<file path="src/rtl/fsm_pulse_stretch_pkg.sv">
// Shared definitions for the pulse-to-level regenerator.
// State encodings are fixed so that other blocks and debug tooling can decode them.
package fsm_pulse_stretch_pkg;

   typedef enum logic [1:0] {
      S_IDLE = 2'd0,
      S_HIGH = 2'd1,
      S_GAP  = 2'd2
   } state_t;

   localparam int unsigned CNT_W_DEFAULT = 8;

endpackage

</file>
<file path="src/rtl/fsm_pulse_stretch_load_down_counter.sv">
// Loadable down-counter with terminal-count flag.
// A load takes priority over a decrement, and the count holds at zero.
module load_down_counter #(
   parameter int unsigned CNT_W = 8
) (
   input  logic             clk,
   input  logic             rst,
   input  logic             load,
   input  logic [CNT_W-1:0] load_val,
   input  logic             dec,
   output logic [CNT_W-1:0] cnt,
   output logic             zero
);

   always_ff @(posedge clk) begin
      if (!rst) begin
         cnt <= '0;
      end else if (load) begin
         cnt <= load_val;
      end else if (dec && (cnt != '0)) begin
         cnt <= cnt - CNT_W'(1);
      end
   end

   assign zero = (cnt == '0);

endmodule

</file>
<file path="src/rtl/fsm_pulse_stretch.sv">
// Pulse-to-level regenerator: single-cycle events become high windows of a programmable
// width, separated by a programmable low gap; busy events retrigger or queue one deep.
//
//   state  | meaning
//   -------+-------------------------------------------------------------
//   S_IDLE | waiting for an event, outputs low
//   S_HIGH | dout high, counter runs the window length
//   S_GAP  | dout low, counter enforces the minimum gap before a new window
module fsm_pulse_stretch
   import fsm_pulse_stretch_pkg::*;
#(
   parameter int unsigned CNT_W = CNT_W_DEFAULT
) (
   input  logic             clk,
   input  logic             rst,
   input  logic             din,
   input  logic [CNT_W-1:0] width,
   input  logic [CNT_W-1:0] gap,
   input  logic             retrig,
   output logic             dout,
   output logic             busy,
   output logic             pend,
   output logic             drop
);

   state_t           state;
   state_t           state_next;
   logic             pend_next;
   logic             drop_next;
   logic             load;
   logic [CNT_W-1:0] load_val;
   logic             dec;
   logic [CNT_W-1:0] cnt;
   logic             zero;
   logic [CNT_W-1:0] width_reload;
   logic [CNT_W-1:0] gap_reload;
   logic             gap_zero;

   // A zero width still produces a one-cycle window.
   assign width_reload = (width == '0) ? '0 : (width - CNT_W'(1));
   assign gap_reload   = gap - CNT_W'(1);
   assign gap_zero     = (gap == '0);

   load_down_counter #(
      .CNT_W (CNT_W)
   ) u_cnt (
      .clk      (clk),
      .rst      (rst),
      .load     (load),
      .load_val (load_val),
      .dec      (dec),
      .cnt      (cnt),
      .zero     (zero)
   );

   always_ff @(posedge clk) begin
      if (!rst) begin
         state <= S_IDLE;
         pend  <= 1'b0;
         drop  <= 1'b0;
      end else begin
         state <= state_next;
         pend  <= pend_next;
         drop  <= drop_next;
      end
   end

   always_comb begin
      state_next = state;
      pend_next  = pend;
      drop_next  = 1'b0;
      load       = 1'b0;
      load_val   = width_reload;
      dec        = 1'b0;

      case (state)
         S_IDLE: begin
            if (din) begin
               state_next = S_HIGH;
               load       = 1'b1;
            end
         end

         S_HIGH: begin
            dec = 1'b1;
            if (din && retrig) begin
               load = 1'b1;
            end else if (zero && gap_zero && (pend || din)) begin
               // Back-to-back window: consume the held event (or this one directly);
               // a fresh event behind a held one becomes the new held event.
               load      = 1'b1;
               pend_next = pend && din;
            end else begin
               if (din) begin
                  if (pend) begin
                     drop_next = 1'b1;
                  end else begin
                     pend_next = 1'b1;
                  end
               end
               if (zero) begin
                  if (!gap_zero) begin
                     state_next = S_GAP;
                     load       = 1'b1;
                     load_val   = gap_reload;
                  end else begin
                     state_next = S_IDLE;
                  end
               end
            end
         end

         S_GAP: begin
            dec = 1'b1;
            if (zero) begin
               if (pend || din) begin
                  state_next = S_HIGH;
                  load       = 1'b1;
                  pend_next  = pend && din;
               end else begin
                  state_next = S_IDLE;
               end
            end else if (din) begin
               if (pend) begin
                  drop_next = 1'b1;
               end else begin
                  pend_next = 1'b1;
               end
            end
         end

         default: begin
            state_next = S_IDLE;
            pend_next  = 1'b0;
         end
      endcase
   end

   assign dout = (state == S_HIGH);
   assign busy = (state != S_IDLE);

endmodule

</file>
<file path="config.mk">
export PLATFORM = ihp-sg13g2
export DESIGN_NAME = fsm_pulse_stretch
export DESIGN_NICKNAME = d
export VERILOG_FILES = /design/src/rtl/fsm_pulse_stretch_pkg.sv /design/src/rtl/fsm_pulse_stretch_load_down_counter.sv /design/src/rtl/fsm_pulse_stretch.sv
export SDC_FILE = /design/constraint.sdc
export NUM_CORES = 1
export LEC_CHECK = 0
export ABC_AREA = 1
export BUFFER_PORTS_ARGS = -buffer_cell sg13g2_buf_2
export CAP_MARGIN = 0
export CORE_UTILIZATION = 40
export CTS_CLUSTER_SIZE = 7
export DETAILED_ROUTE_END_ITERATION = 8
export MAX_ROUTING_LAYER = Metal4
export SLEW_MARGIN = 5
export SYNTH_ARGS = -nofsm -noshare
export SYNTH_HDL_FRONTEND = slang
export SYNTH_SLANG_ARGS = --single-unit
</file>
<file path="constraint.sdc">
create_clock -name clk -period 3.8 [get_ports clk]
set_input_delay 0.38 -clock clk [delete_from_list [all_inputs] [get_ports clk]]
set_output_delay 0.38 -clock clk [all_outputs]
set_load 0.05 [all_outputs]
</file>
# [Yosys cells after proc, flatten, opt, wreduce, memory -nomap -nowiden]
# Index checks and enable logic that the tools add are counted.
[totals] register_bits=12 output_inout_bits=4
[op_classes] add_sub_neg=3 eq_ne=8 mux=37 bitwise=1 n_reduce_logical=16
[op_table] op="8-bit two-way mux" n=8
[op_table] op="8-bit logical NOT" n=3
[op_table] op="8-bit by 1-bit subtractor with 8-bit output (second input constant)" n=3
[op_table] op="1-bit two-way mux" n=19
[op_table] op="2-bit two-way mux" n=6
[op_table] op="2-bit != test (second input constant)" n=4
[op_table] op="8-bit nonzero test" n=1
[op_table] op="1-bit one-hot mux with 3 select lines" n=2
[op_table] op="2-bit one-hot mux with 3 select lines" n=1
[op_table] op="1-bit logical AND" n=5
[op_table] op="5-bit AND reduction" n=1
[op_table] op="2-bit nonzero test" n=2
[op_table] op="3-bit != test (second input constant)" n=1
[op_table] op="3-bit AND reduction" n=1
[op_table] op="2-bit by 1-bit == test with 1-bit output (second input constant)" n=1
[op_table] op="2-bit == test (second input constant)" n=1
[op_table] op="2-bit logical NOT" n=1
[op_table] op="2-bit by 1-bit != test with 1-bit output (second input constant)" n=1
[op_table] op="1-bit one-hot mux with 2 select lines" n=1
[op_table] op="2-bit OR reduction" n=1
[op_table] op="1-bit logical OR" n=1
[op_table] op="1-bit inverter" n=1

# [Depth between registers and ports, before layout]
# Gate-level depths: netlist of the first run.
[logic_depth] depth_word=8 mapped_depth=12 ltp_nobuf=12

# [Hierarchy]
# From an unflattened synthesis of the first run, not the netlist that was laid out.
[hier_totals] hier_cells=183 area_unflattened_um2=2041.1
[by_module_without_submodules] mod="fsm_pulse_stretch" n_inst=1 cells_per_inst=107 area_each_um2=1095.8 seq_area_each_um2=196.0
[by_module_without_submodules] mod="load_down_counter" n_inst=1 cells_per_inst=76 area_each_um2=945.3 seq_area_each_um2=391.9

# [Least setup slack after synthesis of the first run]
# No wires, ideal clock.
[synth_path] path_kind="in2reg" from="input gap[0]" to="register u_cnt.cnt[6]" arrival_ns=1.478 required_ns=3.676 path_slack_ns=2.198 cell_stages=12 path_cell_list="nor2_2 nand3_1 nor3_2 nand3_1 nand2_1 nand2_1 nand2_1 nand3_1 buf_8 nand2_1 nand3_1 a21oi_1"
[synth_via] elab_chain_len=7
[synth_rtl] element="start, declared" line_no="fsm_pulse_stretch.sv:18" rtl="input logic [CNT_W-1:0] gap,"
[synth_rtl] element="8-bit by 1-bit subtractor with 8-bit output or 8-bit logical NOT (tied branches)" line_no="fsm_pulse_stretch.sv:41, fsm_pulse_stretch.sv:42"
[synth_rtl] element="8-bit two-way mux (tied with other cells)" line_no="fsm_pulse_stretch.sv:102" rtl="if (!gap_zero) begin"
[synth_rtl] element="8-bit two-way mux (tied with other cells)" line_no="fsm_pulse_stretch.sv:101" rtl="if (zero) begin"
[synth_rtl] element="8-bit two-way mux or 1-bit two-way mux (tied branches)" line_no="fsm_pulse_stretch.sv:88" rtl="end else if (zero && gap_zero && (pend || din)) begin"
[synth_rtl] element="8-bit two-way mux or 1-bit two-way mux (tied branches)" line_no="fsm_pulse_stretch.sv:86" rtl="if (din && retrig) begin"
[synth_rtl] element="8-bit two-way mux or 1-bit one-hot mux with 3 select lines (tied branches)" line_no="fsm_pulse_stretch.sv:76" rtl="case (state)"
[synth_rtl] element="8-bit two-way mux or 2-bit nonzero test (tied branches)"
[synth_rtl] element="end signal, assigned" line_no="fsm_pulse_stretch_load_down_counter.sv:19" rtl="cnt <= load_val;"
[synth_rtl] element="end signal, assigned" line_no="fsm_pulse_stretch_load_down_counter.sv:21" rtl="cnt <= cnt - CNT_W'(1);"
[synth_rtl] element="end, declared" line_no="fsm_pulse_stretch_load_down_counter.sv:11" rtl="output logic [CNT_W-1:0] cnt,"
# Several ways; a longest one is shown, not always the timed one.
# A chain may end at the register's enable or synchronous reset.

# [Worst setup path in the final report of the first run]
[layout_path] from="register u_cnt.cnt[1]" to="register u_cnt.cnt[4]"
[layout_via] elab_chain_len=7
[layout_rtl] element="8-bit logical NOT" line_no="fsm_pulse_stretch_load_down_counter.sv:25" rtl="assign zero = (cnt == '0);"
[layout_rtl] element="1-bit logical AND (2 in series)" line_no="fsm_pulse_stretch.sv:88"
[layout_rtl] element="1-bit two-way mux or 8-bit two-way mux (tied branches)" line_no="fsm_pulse_stretch.sv:88"
[layout_rtl] element="1-bit two-way mux or 8-bit two-way mux (tied branches)" line_no="fsm_pulse_stretch.sv:86"
[layout_rtl] element="1-bit one-hot mux with 3 select lines or 8-bit two-way mux (tied branches)" line_no="fsm_pulse_stretch.sv:76"
[layout_rtl] element="8-bit two-way mux or 2-bit nonzero test (tied branches)"
# Several ways; a longest one is shown, not always the timed one. The select of a mux whose other input is x is not followed.

==> metrics.txt, run 1 <==
run status finished, final reports clean; RSZ-0062 raised after global routing false; buffers plus inverters on the worst setup path 1; worst-path fanout max 8; Worst-Skew Late Latency between 0.15 and 0.2 ns; register area 588 um^2; y dimension of the die between 100 and 150 um; fin crit share 53.7%; CP Cell Sequence nor3_2 > nand3_1 > nor4_2 > nand3_1 > buf_1 > o21ai_1 > nand2_1 > a21oi_1; drt initial violations 100; DIE WIDTH about 110 um; Well Taps 0; nets 241; largest family of logic cells by synthesized area simple AND/OR/NAND/NOR gates; xor and xnor area share after synthesis approximately 6.1%; CP most frequent cell nand3_1; Final Wtd Congestion between 0.5 and 0.6; count of state elements after synthesis 12; number of fill cells between 300 and 400; number of H-tree levels 1; Setup CP Type reg -> reg; most common cell after layout, fill and taps aside nand2_1; final setup fails 0; CP max-delay cell nand3_1; area delta synth->final 14.1%; first-pass GRT wire length between 7000 and 8000 um; final instance area between 2000 and 2500 um^2; Syn Area/Cell 11.7 um^2; CTS max path bufs 2; top post-synthesis cells by area dfrbpq_1 (28%), nand2_1 (11%), o21ai_1 (7.7%); Synth cell types 28; WL final between 4000 and 5000 um; dpl cell area ~2400 um^2; Max transition margin between 80% and 90%; quantity of hold-fixing buffers added after cts 0; final hold violations 0; Core Box Area ~4900 um^2; clock tree from TritonCTS built; Startpoint Class register; CTS Buf Count 3; clk_skew roughly 0.0032 ns; setup_tns 0 ns; Leakage between 0.15 and 0.2 uW; Setup Fix Bufs, Post-CTS 0; max-fanout violation count 0; Clock Sinks 12; minimum clock period ~2 ns; VDD IR max ~4300 uV; vias in the first global route around 1,300; Max-Cap Viols 0; Total GRT Usage 7.59%; FMAX a little under 500 MHz; PD cells between 200 and 300 nW/um^2; post-synthesis mux area share 0%; Syn Inst Count 182; Slowest Stage Delay on Critical Path approximately 0.36 ns; largest net degree at the start of global routing 9; CP required ~3.8 ns; Critical Path AT ~2.1 ns; commonest non-fill, non-tap cells in the layout nand2_1 (31), buf_2 (23), inv_1 (20), nor2_1 (19), o21ai_1 (18); Worst Setup End Kind register; CTS root buf buf_4; I/O pins 24; CTS resizes 0; routed vias/inst ~5.5; register area share after synthesis between 20% and 30%; initial antenna violation count 0; synth warn 1; TritonRoute pass-1 iters 4; simple-gate share of the synthesized area 38.5%; area leader, netlist dfrbpq_1; share of cells above drive strength 1 between 10% and 20%; Worst Tran Pin Value 0.373 ns; grt ovf 0; ANT cells 0; area of the multi-input gates 1370 um^2; Antenna Nets Post-Route 0; area fraction in compound gates after synthesis around a fifth; die area about 12,000 um^2; final slew viol count 0; via count around 1,200; Top delay family on crit path simple AND/OR/NAND/NOR gates; mapped cell area approximately 2100 um^2; Routed WL per cell roughly 20 um; Yosys top cell area share between 20 and 30%; Final HPWL DP between 3000 and 4000 um; DRC Markers 0; clk slew on worst S/H paths 0.05 ns; worst min-delay path category reg -> reg; FP Rows 18; Starting Density between 40% and 50%; PortBufs 23
-- metrics by stage --
step                      worst slack [ns]  std cells  power [uW]  util [%]  hold slack (ns)
after floorplan                       2.20        193         581         -            0.310
after global placement                1.86        216         646      48.5            0.329
after detailed placement              1.79        216         652      48.5            0.341
after CTS                             1.78        219         711      49.3            0.356
after global routing                  1.57        219         774      49.3            0.375
final                                 1.76        219         713      49.3            0.350
-- tightest hold or removal path: stages, from the launching register on --
cell and delay [ns]:
dfrbpq_1 0.19, o21ai_1 0.09, a21oi_1 0.04
-- synth_stat cells --
cell      instances
a21o_1            1
a21oi_1          17
a21oi_2           3
a22oi_1           4
and2_1            2
buf_1             1
buf_4             2
buf_8             1
dfrbpq_1         12
inv_1            20
nand2_1          31
nand2_2           4
nand2b_1          4
nand2b_2          2
nand3_1          11
nand4_1           3
nor2_1           19
nor2_2            4
nor2b_1           4
nor3_1            3
nor3_2            3
nor4_1            1
nor4_2            1
o21ai_1          18
or2_1             1
tiehi             1
xnor2_1           5
xor2_1            4
-- cells by family (layout without fill, tap and decap cells) --
family                 after synthesis  in the layout
AO/OA/AOI/OAI                       43             43
XOR/XNOR                             9              9
buffers and inverters               24             50
flip-flops                          12             12
other                                1             12
AND/OR/NAND/NOR                     93             93
-- per-layer routing --
| metal | GRT usage [%] | wire length [um] | vias up |
|---|---|---|---|
| Metal4 | 0.243 | 118 | 0 |
| Metal3 | 7.58 | 1640 | 17 |
| Metal2 | 14.9 | 2630 | 523 |
| Metal5 | - | 0 | - |
| Metal1 | - | - | 673 |
-- registers in the layout, indices dropped and copies added (netlist names) --
| name | flops |
|---|---|
| u_cnt.cnt | 8 |
| pend | 1 |
| state | 2 |
| drop | 1 |
-- final cells by class --
type | instances | area share (%)
multi-input cells | 145 | 56.2
flip-flops and latches | 12 | 24.2
repair buffers | 27 | 9.77
inverters | 20 | 4.47
tie cells | 12 | 3.58
clock buffers | 3 | 1.79
-- worst paths after layout --
check	startpoint	endpoint	slack (ns)	cells after the start
min	state[0]$_SDFFE_PN0P_	state[0]$_SDFFE_PN0P_	0.35	2
max reg2reg	u_cnt.cnt[1]$_SDFFE_PN0P_	u_cnt.cnt[4]$_SDFFE_PN0P_	1.76	8
min reg2reg	state[0]$_SDFFE_PN0P_	state[0]$_SDFFE_PN0P_	0.35	2
max	u_cnt.cnt[1]$_SDFFE_PN0P_	u_cnt.cnt[4]$_SDFFE_PN0P_	1.76	8
-- power breakdown --
| group | internal [uW] | switching [uW] |
|---|---|---|
| clock network | 29.1 | 27.3 |
| logic | 138 | 247 |
| registers | 241 | 30.8 |
(Power assumes the default switching activity.)
==> run 2: changes to the inputs <==
==> constraint.sdc (replaced) <==
create_clock -name clk -period 2.1 [get_ports clk]
set_input_delay 0.21 -clock clk [delete_from_list [all_inputs] [get_ports clk]]
set_output_delay 0.21 -clock clk [all_outputs]
set_load 0.05 [all_outputs]
==> run 2 against run 1 <==
  * Global-route usage shrank 0.40 points
  * Cell count grew 0.91%
  * Worst setup slack lost 1.5 ns
  * Largest power group unchanged
==> metrics.txt, run 2 (synthesized netlist as in run 1, its figures left out) <==
most common cell after layout, fill and taps aside nand2_1; share of cells above drive strength 1 between 10% and 20%; final hold slack ~0.21 ns; Worst-Skew Late Latency between 0.15 and 0.2 ns; Well Taps 0; CTS max path bufs 2; Worst Setup End Kind register; Final HPWL DP 3590 um; FP Rows 18; final slew viol count 0; DIE WIDTH 108 um; PD cells 526 nW/um^2; quantity of hold-fixing buffers added after cts 0; grt ovf 0; Max-Cap Viols 0; I/O pins 24; Final Wtd Congestion approximately 0.57; commonest non-fill, non-tap cells in the layout nand2_1 (31), buf_2 (24), inv_1 (20), nor2_1 (19), o21ai_1 (18); WL final 4230 um; Most flops, register u_cnt.cnt; initial antenna violation count 0; Core Box Area around 5000 um^2; largest net degree at the start of global routing 9; Antenna Nets Post-Route 0; Setup Fix Bufs, Post-CTS 0; largest registers u_cnt.cnt (8), state (2); Total GRT Usage under 10%; R2R Setup Slk 0.27 ns; area of the multi-input gates 1370 um^2; first-pass GRT wire length slightly above 7000 um; worst min-delay path category in -> reg; fin util about 50%; drt initial violations 88; fin crit share between 80 and 90%; minimum clock period roughly 1.8 ns; CTS Buf Count 3; clk_skew ~0.006 ns; Critical Path AT between 1.5 and 2 ns; RSZ-0062 raised after global routing false; die area ~12,000 um^2; DRC Markers 0; Setup CP Type reg -> reg; y dimension of the die ~110 um; final setup fails 0; number of H-tree levels 1; vias in the first global route about 1,200; CTS root buf buf_4; max-fanout violation count 0; Startpoint Class register; Worst Tran Pin Value 0.243 ns; Routed WL per cell between 15 and 20 um; CTS resizes 0; Max transition margin about nine tenths; final hold violations 0; setup_tns 0 ns; CP required between 2 and 2.5 ns; Largest register FFs 8; worst-path fanout max 7; VDD IR max 5020 uV; routed vias/inst 5.60; Leakage 0.162 uW; register area 588 um^2; PortBufs 23; FMAX between 500 and 600 MHz; clk slew on worst S/H paths 0.05 ns; Clock Sinks 12; TritonRoute pass-1 iters 4; Starting Density 43.2%; nets about 240; number of fill cells between 300 and 400; clock tree from TritonCTS built; area delta synth->final 14.9%; via count 1,237; ANT cells 0; run status finished, final reports clean
-- run 2: cell types whose count changed in the layout (fill, tap and decap cells not counted) --
cell	delta
buf_1	+1
buf_2	+1
-- run 2: worst max-delay path, cell delays in order, from the launching register on --
cell,delay (ns)
dfrbpq_1,0.22
nor3_2,0.16
nand3_1,0.24
nor3_1,0.23
nand2b_2,0.12
nor2_2,0.12
nand2_2,0.09
nand3_1,0.14
buf_1,0.17
nand2_1,0.08
o21ai_1,0.06
a21oi_1,0.09
-- run 2: through the flow --
step | cell area, um^2 | instances | worst slack, ns | power, uW
floorplan | 2210 | 193 | 0.587 | 1050
global placement | 2410 | 218 | 0.313 | 1170
detailed placement | 2410 | 218 | 0.185 | 1180
CTS | 2450 | 221 | 0.271 | 1290
global route | 2450 | 221 | 0.0634 | 1400
finish | 2450 | 221 | 0.269 | 1290
-- run 2: where the power goes --
group / switching [uW] / total, uW / internal, uW
sequential: 56.1 / 492 / 436
clock: 52.8 / 106 / 52.7
combinational: 436 / 690 / 254
total: 545 / 1290 / 742
-- run 2: final timing paths --
| path | cells past startpoint | start | endpoint |
|---|---|---|---|
| hold / removal | 3 | rst | u_cnt.cnt[2]$_SDFFE_PN0P_ |
| setup reg to reg | 11 | u_cnt.cnt[1]$_SDFFE_PN0P_ | u_cnt.cnt[1]$_SDFFE_PN0P_ |
| setup / recovery | 11 | u_cnt.cnt[1]$_SDFFE_PN0P_ | u_cnt.cnt[1]$_SDFFE_PN0P_ |
| hold reg to reg | 2 | u_cnt.cnt[6]$_SDFFE_PN0P_ | u_cnt.cnt[6]$_SDFFE_PN0P_ |
-- run 2: routing by layer --
metal | vias up | wire length, um | GRT usage [%]
Metal1 | 677 | - | -
Metal3 | 36 | 1650 | 7.61
Metal5 | - | 0 | -
Metal2 | 524 | 2440 | 13.8
Metal4 | 0 | 132 | 0
-- run 2: final cells by class --
class	instances	area share, %
clock buffers	3	1.78
inverters	20	4.44
multi-input cells	145	55.9
flip-flops and latches	12	24.0
tie cells	12	3.56
repair buffers	29	10.4
==> run 3: changes to the inputs <==
--- a/config.mk
+++ b/config.mk
@@ -6,12 +6,13 @@
 export NUM_CORES = 1
 export LEC_CHECK = 0
 export ABC_AREA = 1
-export BUFFER_PORTS_ARGS = -buffer_cell sg13g2_buf_2
 export CAP_MARGIN = 0
 export CORE_UTILIZATION = 40
 export CTS_CLUSTER_SIZE = 7
 export DETAILED_ROUTE_END_ITERATION = 8
+export DONT_BUFFER_PORTS = 1
 export MAX_ROUTING_LAYER = Metal4
+export RECOVER_POWER = 50
 export SLEW_MARGIN = 5
 export SYNTH_ARGS = -nofsm -noshare
 export SYNTH_HDL_FRONTEND = slang
==> run 3 against run 2 <==
  * Largest power group unchanged
  * Sequential share of layout area rose by 2.3 points
  * Cell count down 10%
  * Worst setup slack gained 0.083 ns
  * Wire length shrank 5.5%
  * Critical endpoint is now u_cnt.cnt[0]$_SDFFE_PN0P_
  * Clock skew down 0.0037 ns
  * Sequential power is 2% higher
  * Critical path depth is 2 lower
==> metrics.txt, run 3 (synthesized netlist as in run 1, its figures left out) <==
Total GRT Usage 6.75%; RSZ-0062 raised after global routing false; initial antenna violation count 0; CTS root buf buf_4; drt initial violations between 80 and 90; DIE WIDTH between 100 and 150 um; quantity of hold-fixing buffers added after cts 0; worst-path fanout max 7; routed vias/inst about 5.8; Startpoint Class register; Worst Tran Pin Value 0.345 ns; worst min-delay path category in -> reg; CP max-delay cell nand3_1; Max transition margin between 80% and 90%; final hold violations 0; largest net degree at the start of global routing 11; FMAX about 570 MHz; CP Cell Sequence nor3_2 > nand3_1 > buf_1 > nor4_1 > nand3_1 > buf_2 > o21ai_1 > a21oi_1 > nor3_1; dpl cell area 2200 um^2; commonest non-fill, non-tap cells in the layout nand2_1 (31), inv_1 (20), nor2_1 (19), o21ai_1 (18), a21oi_1 (17); Most flops, register u_cnt.cnt; vias in the first global route 1,138; PD cells about 560 nW/um^2; Well Taps 0; via count between 1,000 and 1,500; nets about 220; Routed WL per cell 20.1 um; die area 11,700 um^2; CTS max path bufs 2; Final HPWL DP 3420 um; CTS Buf Count 3; max-fanout violation count 0; Critical Path AT ~1.8 ns; VDD IR max roughly 3800 uV; final instance area roughly 2200 um^2; clk slew on worst S/H paths roughly 0.050 ns; Antenna Nets Post-Route 0; Worst-Skew Late Latency 0.17 ns; Final Wtd Congestion slightly below 0.6; CP most frequent cell nand3_1; most common cell after layout, fill and taps aside nand2_1; number of H-tree levels 1; Clock Sinks 12; clock tree from TritonCTS built; WL final ~4000 um; Worst Setup End Kind register; final setup fails 0; fin crit share between 80 and 90%; FP Rows 18; setup_tns 0 ns; clk_skew about 0.0024 ns; share of cells above drive strength 1 roughly 10%; grt ovf 0; minimum clock period 1.75 ns; ANT cells 0; Leakage 0.171 uW; DRC Markers 0; final slew viol count 0; Max-Cap Viols 0; Setup Fix Bufs, Post-CTS 0; Setup CP Type reg -> reg; largest registers u_cnt.cnt (8), state (2); Slowest Stage Delay on Critical Path ~0.34 ns; CP required 2.14 ns; y dimension of the die between 100 and 150 um; I/O pins 24; PortBufs 0; TritonRoute pass-1 iters 4; Largest register FFs 8; run status finished, final reports clean; Starting Density between 40% and 50%; area delta synth->final 4.94%; CTS resizes 0; Core Box Area approximately 4900 um^2; first-pass GRT wire length around 6700 um
==> run 3: where the power goes <==
group          internal (uW)  total (uW)  switching [uW]
logic                    233         645             411
registers                436         503            66.8
clock network           52.6         101            48.6
==> run 3: stage by stage <==
step	hold WS, ns	instances	setup slack [ns]	util, %	total power, uW
after floorplan	0.310	193	0.587	-	1050
after global placement	0.309	196	0.392	44.7	1140
after detailed placement	0.310	196	0.314	44.7	1150
after CTS	0.125	199	0.430	45.6	1260
after global routing	0.130	199	0.125	45.4	1360
final	0.128	199	0.352	45.4	1250
==> run 3: final timing paths <==
path	slack [ns]	to	cells after the start	from
worst max register to register	0.35	u_cnt.cnt[0]$_SDFFE_PN0P_	9	u_cnt.cnt[1]$_SDFFE_PN0P_
worst min register to register	0.35	state[1]$_SDFFE_PN0P_	2	state[1]$_SDFFE_PN0P_
worst max-delay path	0.35	u_cnt.cnt[0]$_SDFFE_PN0P_	9	u_cnt.cnt[1]$_SDFFE_PN0P_
worst min-delay path	0.13	state[1]$_SDFFE_PN0P_	2	rst
==> run 3: metal layers <==
layer   part of all wire (%)  vias to the layer above  wire length (um)  GRT usage, %
Metal1                     -                      632                 -             -
Metal4                   2.4                        0                96             0
Metal2                    56                      490              2240          12.9
Metal3                    42                       25              1660          7.19
Metal5                     0                        -                 0             -
==> run 3: critical path, delay by kind of cell (launching register included) <==
family,cells,cell delay (ns)
AOI/OAI and AO/OA,2,0.16
and+or+nand+nor,5,0.90
DFF,1,0.21
buffers and inverters,2,0.32
==> run 3: final cells by class <==
| type | count | area (um^2) |
|---|---|---|
| Multi-Input combinational cell | 145 | 1360 |
| Inverter | 20 | 109 |
| Tie cell | 12 | 87.1 |
| Sequential cell | 12 | 588 |
| Timing Repair Buffer | 7 | 52.6 |
| Clock buffer | 3 | 43.5 |
| Fill cell | 326 | 2690 |
